<file path="config.mk">
export PLATFORM = asap7
export DESIGN_NAME = prbs8_predict
export DESIGN_NICKNAME = d
export VERILOG_FILES = /design/src/rtl/prbs8_pkg.sv /design/src/rtl/prbs8_predict.sv
export SDC_FILE = /design/constraint.sdc
export NUM_CORES = 1
export LEC_CHECK = 0
export ABC_AREA = 1
export BUFFER_PORTS_ARGS = -buffer_cell BUFx2_ASAP7_75t_R
export CORE_AREA = 1 1 5.1 5.3
export CORNER = BC
export CTS_CLUSTER_DIAMETER = 15
export DETAILED_ROUTE_END_ITERATION = 8
export DIE_AREA = 0 0 6.1 6.3
export GPL_TIMING_DRIVEN = 0
export HOLD_SLACK_MARGIN = 12.0
export SYNTH_ARGS = -nofsm -noshare
export SYNTH_HDL_FRONTEND = slang
export SYNTH_SLANG_ARGS = --single-unit
</file>
<file path="constraint.sdc">
# times in ps, capacitances in fF
create_clock -name clk -period 96 [get_ports clk]
set_input_delay 4.8 -clock clk [delete_from_list [all_inputs] [get_ports clk]]
set_output_delay 4.8 -clock clk [all_outputs]
set_load 1 [all_outputs]
</file>
<file path="src/rtl/prbs8_pkg.sv">
// Shared definitions for the 8-bit Fibonacci PRBS (x^8+x^6+x^5+x^4+1) generator/checker pair.
package prbs8_pkg;

  typedef enum logic [1:0] {
    HUNT   = 2'd0,
    VERIFY = 2'd1,
    LOCK   = 2'd2
  } state_t;

  localparam int PRBS_W = 8;

  localparam int TAP_A = 7;
  localparam int TAP_B = 5;
  localparam int TAP_C = 4;
  localparam int TAP_D = 3;

  function automatic logic prbs8_fb(input logic [PRBS_W-1:0] s);
    return s[TAP_A] ^ s[TAP_B] ^ s[TAP_C] ^ s[TAP_D];
  endfunction

endpackage

</file>
<file path="src/rtl/prbs8_predict.sv">
// Local copy of the PRBS shift register; s[0] is the newest bit, p is the predicted next bit.
module prbs8_predict
  import prbs8_pkg::*;
(
  input  logic              clk,
  input  logic              rst,
  input  logic              shift_en,
  input  logic              bit_in,
  output logic [PRBS_W-1:0] s,
  output logic              p
);

  always_ff @(posedge clk) begin
    if (rst) begin
      s <= '0;
    end else if (shift_en) begin
      s <= {s[PRBS_W-2:0], bit_in};
    end
  end

  assign p = prbs8_fb(s);

endmodule

</file>
==> results of run 1 <==
==> logic make-up after synthesis <==
group           count (synthesis)
flops                           8
simple gates                    8
compound gates                  8
xor+xnor                        3
buf+inv                        11
==> synthesized netlist by cell type, drive strengths merged <==
| master | n |
|---|---|
| NOR2 | 1 |
| DFFHQN | 8 |
| AND2 | 7 |
| BUF | 2 |
| AOI211 | 8 |
| INV | 9 |
| XOR2 | 3 |
==> cell type report <==
cell class / instances / area (µm²) / share of cell area (%)
Buffer: 2 / 0.2187 / 2.203
Tap cell: 30 / 0.8748 / 8.811
Sequential cell: 8 / 2.333 / 23.49
Inverter: 9 / 0.5249 / 5.286
Multi-Input combinational cell: 19 / 2.829 / 28.49
Timing Repair Buffer: 33 / 2.931 / 29.52
Clock buffer: 3 / 0.2187 / 2.203
==> worst paths after layout <==
path | end | from
max | p | s[4]
min | s[0] | rst
max reg2reg | s[4] | s[3]
min reg2reg | s[1] | s[1]
==> worst register-to-register path: stages, from the launching register on <==
cell and delay [ps]:
DFFHQNx1 40, BUFx3 18, BUFx6f 13, AND2x4 13, AOI211x1 9
==> routing by layer <==
metal,track usage [%],share of wire [%]
M2,7.392,34
M3,7.567,54
M4,1.720,4.8
M5,2.720,4.8
M6,0,0
M7,0,0
==> metrics by stage <==
step                      cell area [µm²]  worst slack, ps
after floorplan                     5.672            2.983
after global placement              7.275           -12.77
after detailed placement            7.275           -12.38
after CTS                           9.404           -34.88
after global routing                9.929           -38.06
final                               9.929           -34.29
==> power by group <==
group | internal (mW) | switching (mW)
Sequential | 0.135 | 0.00527
Clock | 0.0419 | 0.0438
Combinational | 0.0677 | 0.0395
==> repair_timing <==
action                                  4_1_cts  5_1_grt
pin swaps                                     2        1
gates resized for setup                       9        9
setup buffers                                12        1
endpoints found under the hold margin         8        0
hold buffers                                 10        0
endpoints found under the setup margin        9       10
==> impl.org, run 1 <==
** Finish
- In the layout the commonest cells are BUFx2, BUFx3, AOI211x1, DFFHQNx1, BUFx6f.
- Post-layout utilization of the core :: between 60% and 70%
- Ant diodes :: 0
- In the final layout, the share of cells above drive strength 1 is 71.62%.
- Count of nets after finishing :: 80
- Register with the most flip-flops :: s
- Fill cell total of the finished layout :: 89
- From synthesis to final layout, the design area changed by 75.05%.
- The register with the most flip-flops in the layout has 8 of them.
- Leaving out fill and tap cells, the most frequent cell in the layout is BUFx2.
- Non-filler instance count after layout :: ~100
- Top Registers :: s (8)

** Hold path
- Counting instances, the worst hold path has a depth of 5.
- The path class of the tightest hold or removal check is in2reg.

** Synth
- For this run, the number of Yosys warnings is 1.
- Number of nets produced by synthesis :: between 40 and 50
- Summing every instance area after synthesis gives 5.672 µm².
- After Yosys synthesis, full adders, half adders and majority gates account for 0% of the synthesized area.
- Summing the areas of all compound-gate instances in the mapped netlist gives between 20% and 30% of the synthesized area.
- Xor and xnor area share after synthesis :: 8.740%
- Largest family of logic cells by synthesized area :: compound AO/OA/AOI/OAI gates
- The synthesized netlist contains 10 unique library cells.
- Sequential elements use around two fifths of the synthesized area.
- Largest area contributor in the synthesized netlist :: DFFHQNx1
- The synthesized netlist devotes 13.37% of its cell area to simple gates.
- In the post-synthesis netlist, the biggest area contributors are DFFHQNx1, AOI211x1, AND2x2.
- Mapped Avg Cell Area :: 0.1493 µm²
- Fraction of post-synthesis cell area in the top cell type by area :: between 40% and 50%
- Number of synthesized register bits :: 8
- Cell count after synthesis :: 38

** Power
- The worst-case IR drop observed on VDD is 6.730 mV.
- In this run the power density over the cells is 33550 mW/mm².
- The analysis attributes to cell leakage a power of ~6.5 nW.
- Final total power :: 0.3331 mW

** Drt
- Antenna Nets Post-Route :: 0
- Vias per cell :: 4.125
- Summed over all layers, the routed wires come to 104 µm.
- The detailed router put a total of 35 µm of wire on M2.
- M4 WL post-DR :: 5 µm
- For this block, the initial DRC count from the detailed router was 1.
- Avg WL per Cell :: 1.000 µm
- Sum of M3 wire segment lengths after detailed routing :: 56 µm
- DRC violation count after routing :: 0
- TritonRoute pass-1 iters :: 2
- For this block, the via count after detailed routing is between 400 and 500.

** STA
- RSZ-0062 raised after global routing :: true
- In the post-route analysis, the smallest setup slack over all paths is -34.29 ps.
- Worst Tran Pin Value :: 28.53 ps
- The smallest clock period supported by the final layout is computed as 130.3 ps.
- Final Hold Fails :: 0
- Fin Clk Skew :: 0.9009 ps
- After layout, the worst path uses 135.7% of the clock period.
- Sum of negative setup slack :: -102.3 ps
- Highest attainable clock frequency :: 7675 MHz
- Headroom to the max-slew limit came out at between 90% and 100%.
- Final-report max-slew violation count :: 0
- Setup violations remaining at the end of the flow were counted as 9.
- Hold timing on the final database bottoms out at a slack of about 19 ps.

** Worst setup path
- Kind of start point of the critical path :: flip-flop
- The worst setup path is of the reg2out kind.
- Highest fanout seen on the critical path :: 2
- Data on the critical path arrives at its endpoint at about 130 ps.
- The number of buffers and inverters on the critical path is 1.
- The critical path goes through XOR2x2 -> XOR2x1 -> BUFx3.
- Critical path depth in cells :: 3
- Top Family by Delay on Critical Path :: XOR/XNOR gates
- Counting cells, the worst reg-to-reg path comes to 4.
- Standard cell with the maximum stage delay on the critical path :: DFFHQNx1
- Required arrival time at the worst endpoint :: 91 ps
- For this run, the slowest stage of the critical path takes 41 ps.
- Worst Setup End Kind :: output pin
- Worst R2R Setup Slack :: -8 ps

** Clock tree
- CTS H-tree depth :: 1
- Cts bufs inserted :: 3
- Total number of clock tree sinks :: 8
- TritonCTS built the clock tree.
- Clock latency reported for the late side of the worst-skew pair :: 27 ps
- Clk slew on worst S/H paths :: 12 ps
- Buffer levels on the longest clock path :: 2
- In this run the clock root is driven by a BUFx2.

** Floorplan
- Number of I/O pins :: 13
- Placeable core region :: 16.40 µm²
- Die boundary height :: 6.300 µm
- Starting density of the core :: 34.58%
- Overall die area :: 38.43 µm²
- Row generation in the floorplan step produced 15 rows.
- The die is approximately 6.1 µm wide.

** GRT
- Wire length of the first global-routing pass :: 185 µm
- For this run, the total global-route usage over all layers was measured as between 3 and 4%.
- Overflow left after global routing :: 0
- Entering global routing, the biggest net connects 10 pins.
- The via count of the first global-routing pass was 458.

** Placed design
- Port buffering added 10 buffers.
- Total placed cells including tap cells :: 78
- The HPWL after detailed placement is 65.30 µm.
- At the end of routability-driven placement, the weighted congestion stood at 0.4831.

** Run status
- The final reports fail on setup timing.
- The flow ran to the end, but the final reports show violations.

** Run
- Max capacitance violation total :: 0
(Power assumes the default switching activity.)
==> run 2, diff against run 1 <==
--- a/config.mk
+++ b/config.mk
@@ -7,6 +7,8 @@
 export LEC_CHECK = 0
 export ABC_AREA = 1
 export BUFFER_PORTS_ARGS = -buffer_cell BUFx2_ASAP7_75t_R
+export CELL_PAD_IN_SITES_DETAIL_PLACEMENT = 1
+export CELL_PAD_IN_SITES_GLOBAL_PLACEMENT = 1
 export CORE_AREA = 1 1 5.1 5.3
 export CORNER = BC
 export CTS_CLUSTER_DIAMETER = 15
@@ -14,6 +16,7 @@
 export DIE_AREA = 0 0 6.1 6.3
 export GPL_TIMING_DRIVEN = 0
 export HOLD_SLACK_MARGIN = 12.0
+export PLACE_DENSITY_LB_ADDON = 0.1
 export SYNTH_ARGS = -nofsm -noshare
 export SYNTH_HDL_FRONTEND = slang
 export SYNTH_SLANG_ARGS = --single-unit
==> run 2 against run 1 <==
  * The flow still finishes with violations (setup timing)
  * Worst hold slack lost 2.4 ps
  * Global-route usage grew 0.42 points
  * Critical path type unchanged
  * Non-clock buffer count shrank 2
  * Critical endpoint unchanged
  * Combinational power is essentially flat
  * Via count grew 2.3%
  * Power shrank 0.43%
  * Largest cell class unchanged
==> impl.org, run 2 (synthesized netlist as in run 1, its figures left out) <==
** STA
- Final Hold Fails :: 0
- Final hold slack :: 16.35 ps
- Period minus WS final :: 132.2 ps
- Slew Limit Headroom :: 89.08%
- Setup total negative slack on the finished layout was measured at -98.88 ps.
- RSZ-0062 raised after global routing :: true
- Worst Tran Pin Value :: 34.93 ps
- The clock arrives with 1.082 ps of skew.
- Setup slack on the critical path of the routed design comes to -36.22 ps.
- Setup violations remaining at the end of the flow were counted as 8.
- The number of max-slew violations in the final report was 0.
- Highest attainable clock frequency :: between 7000 and 8000 MHz
- Final period utilization :: 137.7%

** Finish
- The final layout contains 78 nets.
- Top Registers :: s (8)
- The library cell used most frequently in the layout, excluding fill and tap cells, is BUFx3.
- Area Overhead vs Synth :: 71.20%
- Area of all placed cells without fillers :: 9.710 µm²
- Cells fill 59.20% of the core in the end.
- Fill cell total of the finished layout :: roughly 130
- Register with the most flip-flops :: s
- Fraction of final layout cells with drive strength greater than 1 :: 70.83%
- The register with the most flip-flops in the layout has 8 of them.
- Non-filler instance count after layout :: 102
- Most frequent cells in the layout :: BUFx3, BUFx2, AOI211x1, DFFHQNx1
- Register Area :: ~2.3 µm²
- In the final layout, the multi-input gates occupy 2.829 µm².
- Ant diodes :: 0

** Clock tree
- Clk slew on worst S/H paths :: 12 ps
- CTS root buf :: BUFx2
- Total number of clock tree sinks :: 8
- Buffer levels on the longest clock path :: 2
- TritonCTS built the clock tree.
- Cts bufs inserted :: 3
- CTS H-tree depth :: 1
- Clock latency reported for the late side of the worst-skew pair :: between 20 and 30 ps

** Drt
- Using the TritonRoute via totals, the vias-per-cell ratio works out to 4.304.
- TritonRoute pass-1 iters :: 2
- Avg WL per Cell :: 1.167 µm
- The detailed router finished its first iteration with 7 violations.
- Summed over all layers, the routed wires come to approximately 120 µm.
- In this run the remaining antenna-violating nets after routing total 0.
- Vias :: 439
- For this run, design rule violations remaining after detail routing come to 0.

** Worst setup path
- Setup slack on the worst reg-to-reg path comes out at -8 ps.
- Worst stage delay on the critical path :: around 42 ps
- The largest individual stage delay along the critical path comes from the cell DFFHQNx1.
- Kind of start point of the critical path :: flip-flop
- Counting cells, the worst reg-to-reg path comes to 4.
- Worst r2r src :: s[4]
- Cell breakdown of the critical path :: XOR2x2 -> XOR2x1 -> BUFx3
- Required arrival time at the worst endpoint :: about 90 ps
- Worst Setup End Kind :: output pin
- Data on the critical path arrives at its endpoint at roughly 130 ps.
- Along the worst path, the maximum fanout reaches 2.
- Worst reg2reg path endpoint :: s[5]
- Crit Path Category :: reg2out

** Placed design
- The number of placed instances, taps included, is 78.
- Before CTS, the worst setup slack after placement is -14.50 ps.
- Summing all placed instances gives a cell area of 7.275 µm².
- IO buf count :: 10
- GP Congestion :: approximately 0.46

** GRT
- Number of global-route vias before repair :: approximately 480
- Overflow left after global routing :: 0
- Wire length of the first global-routing pass :: ~200 µm
- Total global routing track utilization :: 4.369%
- Entering global routing, the biggest net connects 10 pins.

** Power
- P_leak :: 6.331 nW
- Final total power :: between 0.3 and 0.4 mW
- IR analysis of the VDD net gives a maximum drop of 6.527 mV.
- PwrDens :: 34160 mW/mm²

** Floorplan
- Once the floorplan was initialized, standard cells occupied approximately a third of the core.
- The die is between 6 and 7 µm tall.
- The die is 6.100 µm wide.
- 13 I/O pins were placed.
- The die covers 38.43 µm².
- Placeable core region :: 16.40 µm²
- Number of core rows :: 15

** Run status
- The final reports fail on setup timing.
- The run finished, with violations left.

** Hold path
- The min-delay analysis places its worst path in the category in2reg.
- Terminating pin of the worst hold path :: s[3]
- In this run the most critical hold path is launched from rst.
- Number of cells on the worst hold path :: 4

** Run
- Max capacitance violation total :: 0
-- run 2: repair_timing --
item                                   in CTS  in global routing
pin swaps                                   0                  0
hold buffers                                6                  1
setup buffers                              13                  2
resized for setup                          10                  8
endpoints found under the hold margin       8                  2
gates cloned                                0                  0
setup endpoints to repair                   9                 13
-- run 2: cell type report --
| type | count | area share (%) |
|---|---|---|
| multi-input combinational | 19 | 29.13 |
| sequential | 8 | 24.02 |
| tap | 30 | 9.009 |
| inverter | 9 | 5.405 |
| clock buffer | 3 | 2.252 |
| buffer | 2 | 2.252 |
| timing repair buffer | 31 | 27.93 |
-- run 2: worst max path at each step --
| stage | startpoint | endpoint | slack, ps | cells after the start |
|---|---|---|---|---|
| 6_report | s[7] | p | -36 | 3 |
| 4_1_cts | s[3] | p | -36 | 3 |
| 5_1_grt | s[7] | p | -41 | 3 |
| 2_1_floorplan | s[5] | p | 3 | 2 |
| 3_3_place_gp | s[5] | p | -12 | 3 |
| 3_5_place_dp | s[3] | p | -14 | 3 |
-- run 2: layer usage --
metal  vias up  GRT usage (%)  part of all wire (%)  wire length, µm
M3          16          8.462                    51               61
M7           -              0                     0                0
M2         226          8.111                    37               44
M4          12          2.064                   5.9                7
M1         185              -                     -                -
M5           0          2.829                   5.0                6
M6           0              0                     0                0
-- run 2: worst max-delay path, delay by kind of cell, from the launching register on --
kind      cells  cell delay (ps)
xor+xnor      2               45
flops         1               42
buf+inv       1               13
-- run 2: power by group --
group / switching [mW] / leakage, nW / internal, mW
registers: 0.00566 / 1.29 / 0.135
clock network: 0.0442 / 0.130 / 0.0419
logic: 0.0393 / 4.91 / 0.0655
total: 0.0893 / 6.33 / 0.242
==> run 3, diff against run 2 <==
--- a/config.mk
+++ b/config.mk
@@ -16,7 +16,8 @@
 export DIE_AREA = 0 0 6.1 6.3
 export GPL_TIMING_DRIVEN = 0
 export HOLD_SLACK_MARGIN = 12.0
-export PLACE_DENSITY_LB_ADDON = 0.1
+export PLACE_DENSITY = 0.73
+export SKIP_LAST_GASP = 1
 export SYNTH_ARGS = -nofsm -noshare
 export SYNTH_HDL_FRONTEND = slang
 export SYNTH_SLANG_ARGS = --single-unit
==> constraint.sdc (replaced) <==
# times in ps, capacitances in fF
create_clock -name clk -period 96 [get_ports clk]
set_input_delay 4.8 -clock clk [delete_from_list [all_inputs] [get_ports clk]]
set_output_delay 4.8 -clock clk [all_outputs]
set_load 10 [all_outputs]
==> run 3 against run 2 <==
  * Sequential share of layout area shrank 1.6 points
  * Die area is the same
  * First-iteration DRC count is 100% lower
  * Clock-buffer cell count is the same
  * Largest power group is now combinational cells
  * Sequential power about the same
  * The flow still finishes with violations (setup timing)
  * Power is 19% higher
==> impl.org, run 3 (synthesized netlist as in run 1, its figures left out) <==
** Drt
- Sum of M3 wire segment lengths after detailed routing :: 72 µm
- The detailed router put a total of ~50 µm of wire on M2.
- Violation count after the first detailed-routing iteration :: 0
- M4 WL post-DR :: 7 µm
- Vias :: between 400 and 500
- Vias per cell :: 4.452
- The count of nets left with antenna violations once routing finished came out at 0.
- TritonRoute pass-1 iters :: 1
- After detailed routing, the average wire length per cell comes to 1.308 µm.
- Wirelength, routed :: 136 µm
- In the routed design, unresolved DRC markers number 0.

** Clock tree
- CTS H-tree depth :: 1
- Clock tree from TritonCTS :: done
- In this run the deepest clock path goes through 2 buffers.
- Cts bufs inserted :: 3
- Clk slew on worst S/H paths :: ~12 ps
- CTS root buf :: BUFx2
- Total number of clock tree sinks :: 8
- For the worst-skew pair, the clock arrives at the later sink with an insertion delay of 27 ps.

** Worst setup path
- For this run, the slowest stage of the critical path takes 42 ps.
- Highest fanout seen on the critical path :: 2
- Standard cell with the maximum stage delay on the critical path :: DFFHQNx1
- Data on the critical path arrives at its endpoint at approximately 140 ps.
- The worst setup path is launched from a flip-flop.
- Crit Path Category :: reg2out
- In this design, the largest share of critical-path delay is due to XOR/XNOR gates.
- Together, buffers and inverters on the worst path number 1.
- Most Frequent Cell on Critical Path :: XOR2x2
- Cell breakdown of the critical path :: XOR2x2 -> XOR2x2 -> BUFx6f
- At the worst endpoint, the required time is 91 ps.
- Worst Setup End Kind :: output pin

** GRT
- Global routing used 4.154% of the available tracks across all layers.
- Maximum number of pins on one net before global-route repair :: 10
- The via count of the first global-routing pass is 483.
- The first global-routing pass estimated 198 µm of wire.
- Overflow left after global routing :: 0

** Hold path
- The min-delay analysis places its worst path in the category in2reg.

** Run status
- Violated checks :: setup timing
- Outcome :: complete, but fails checks

** Finish
- Fraction of final layout cells with drive strength greater than 1 :: 72.97%
- Area Overhead vs Synth :: 83.79%
- Most common library cell in the layout ignoring fill and taps :: BUFx2
- Most frequent cells in the layout :: BUFx2, BUFx6f, BUFx3
- Count of nets after finishing :: 80
- Ant diodes :: 0
- More flip-flops sit in one register than any other, and that register is s.
- In the final layout, the registers with the most flip-flops are s (8).
- Counting the fill cells in the layout gives ~130.
- Number of flip-flops in the largest register :: 8
- Non-filler instance count after layout :: 104

** STA
- For the final database, setup skew stands at 1.078 ps.
- Setup violations remaining at the end of the flow were counted as 13.
- Setup slack on the critical path of the routed design comes to -47.25 ps.
- RSZ-0062 raised after global routing :: true
- In this run the tightest slew margin relative to its limit is 90.80%.
- Worst Tran Pin Value :: 29.44 ps
- Final Hold Fails :: 0
- Period minus WS final :: 143.3 ps
- The number of max-slew violations in the final report is 0.
- Final period utilization :: 149.2%
- Static timing analysis puts the maximum clock frequency at 6981 MHz.

** Power
- PwrDens :: 37710 mW/mm²
- Summed over all cells, the static leakage comes to 7.208 nW.
- Worst supply voltage drop on vdd :: 9.211 mV
- Final total power :: 0.3931 mW

** Placed design
- GP Congestion :: 0.4761
- Counting tap cells, the placed design contains a total of 78 instances.
- Detailed placer's ending HPWL :: 69.30 µm
- IO buf count :: 10

** Floorplan
- Placeable core region :: roughly 16 µm²
- From bottom edge to top edge, the die measures 6.300 µm.
- After floorplanning, the core was divided into 15 placement rows.
- The die is just over 6 µm wide.
- Number of I/O pins :: 13
- Starting density of the core :: 34.58%
- Overall die area :: 38.43 µm²

** Run
- The tool flagged a number of max-cap violations equal to 0.
run 3: timing repair:
action / 4_1_cts / 5_1_grt
hold buffers: 8 / 1
setup buffers: 10 / 4
hold endpoints to repair: 8 / 1
pin swaps: 2 / 0
setup endpoints to repair: 9 / 12
gates resized for setup: 31 / 6
run 3: area by class of cell:
cell class,instances,area [µm²],share of cell area (%)
timing repair buffer,33,3.441,33.01
multi-input combinational,19,2.814,26.99
sequential,8,2.333,22.38
tap,30,0.8748,8.392
inverter,9,0.5249,5.035
clock buffer,3,0.2187,2.098
buffer,2,0.2187,2.098
run 3: report_power, final:
group	switching [mW]	leakage (nW)	internal (mW)	total [mW]
clock network	0.0443	0.130	0.0420	0.0863
logic	0.0833	5.79	0.0829	0.166
registers	0.00566	1.29	0.135	0.141
run 3: path summary, 6_finish.rpt:
check | startpoint | to | slack [ps] | cells after the start
setup / recovery | s[3] | p | -47 | 3
hold / removal | rst | s[0] | 20 | 5
setup reg to reg | s[3] | s[4] | -10 | 4
hold reg to reg | s[6] | s[7] | 53 | 2
run 3: worst register-to-register path: stages, from the launching register on:
cell and delay, ps:
DFFHQNx1 41, BUFx3 19, BUFx6f 13, AND2x4 14
AOI211x1 9
run 3: through the flow:
step                setup TNS (ps)  hold slack [ps]  setup WS [ps]  utilization (%)  cell area [µm²]
floorplan                   -17.78            7.124         -17.78                -            5.657
global placement            -32.14            21.91         -32.14            44.27            7.261
detailed placement          -31.65            23.20         -31.65            44.27            7.261
CTS                         -154.7            12.72         -46.09            58.84            9.652
global route                -205.7            21.10         -49.72            63.56            10.42
finish                      -169.1            19.62         -47.25            63.56            10.42
run 3: layer usage:
metal	global-route usage (%)	part of all wire [%]
M5	1.850	4.4
M6	0	0
M2	7.260	37
M7	0	0
M4	2.294	5.1
M3	8.788	53
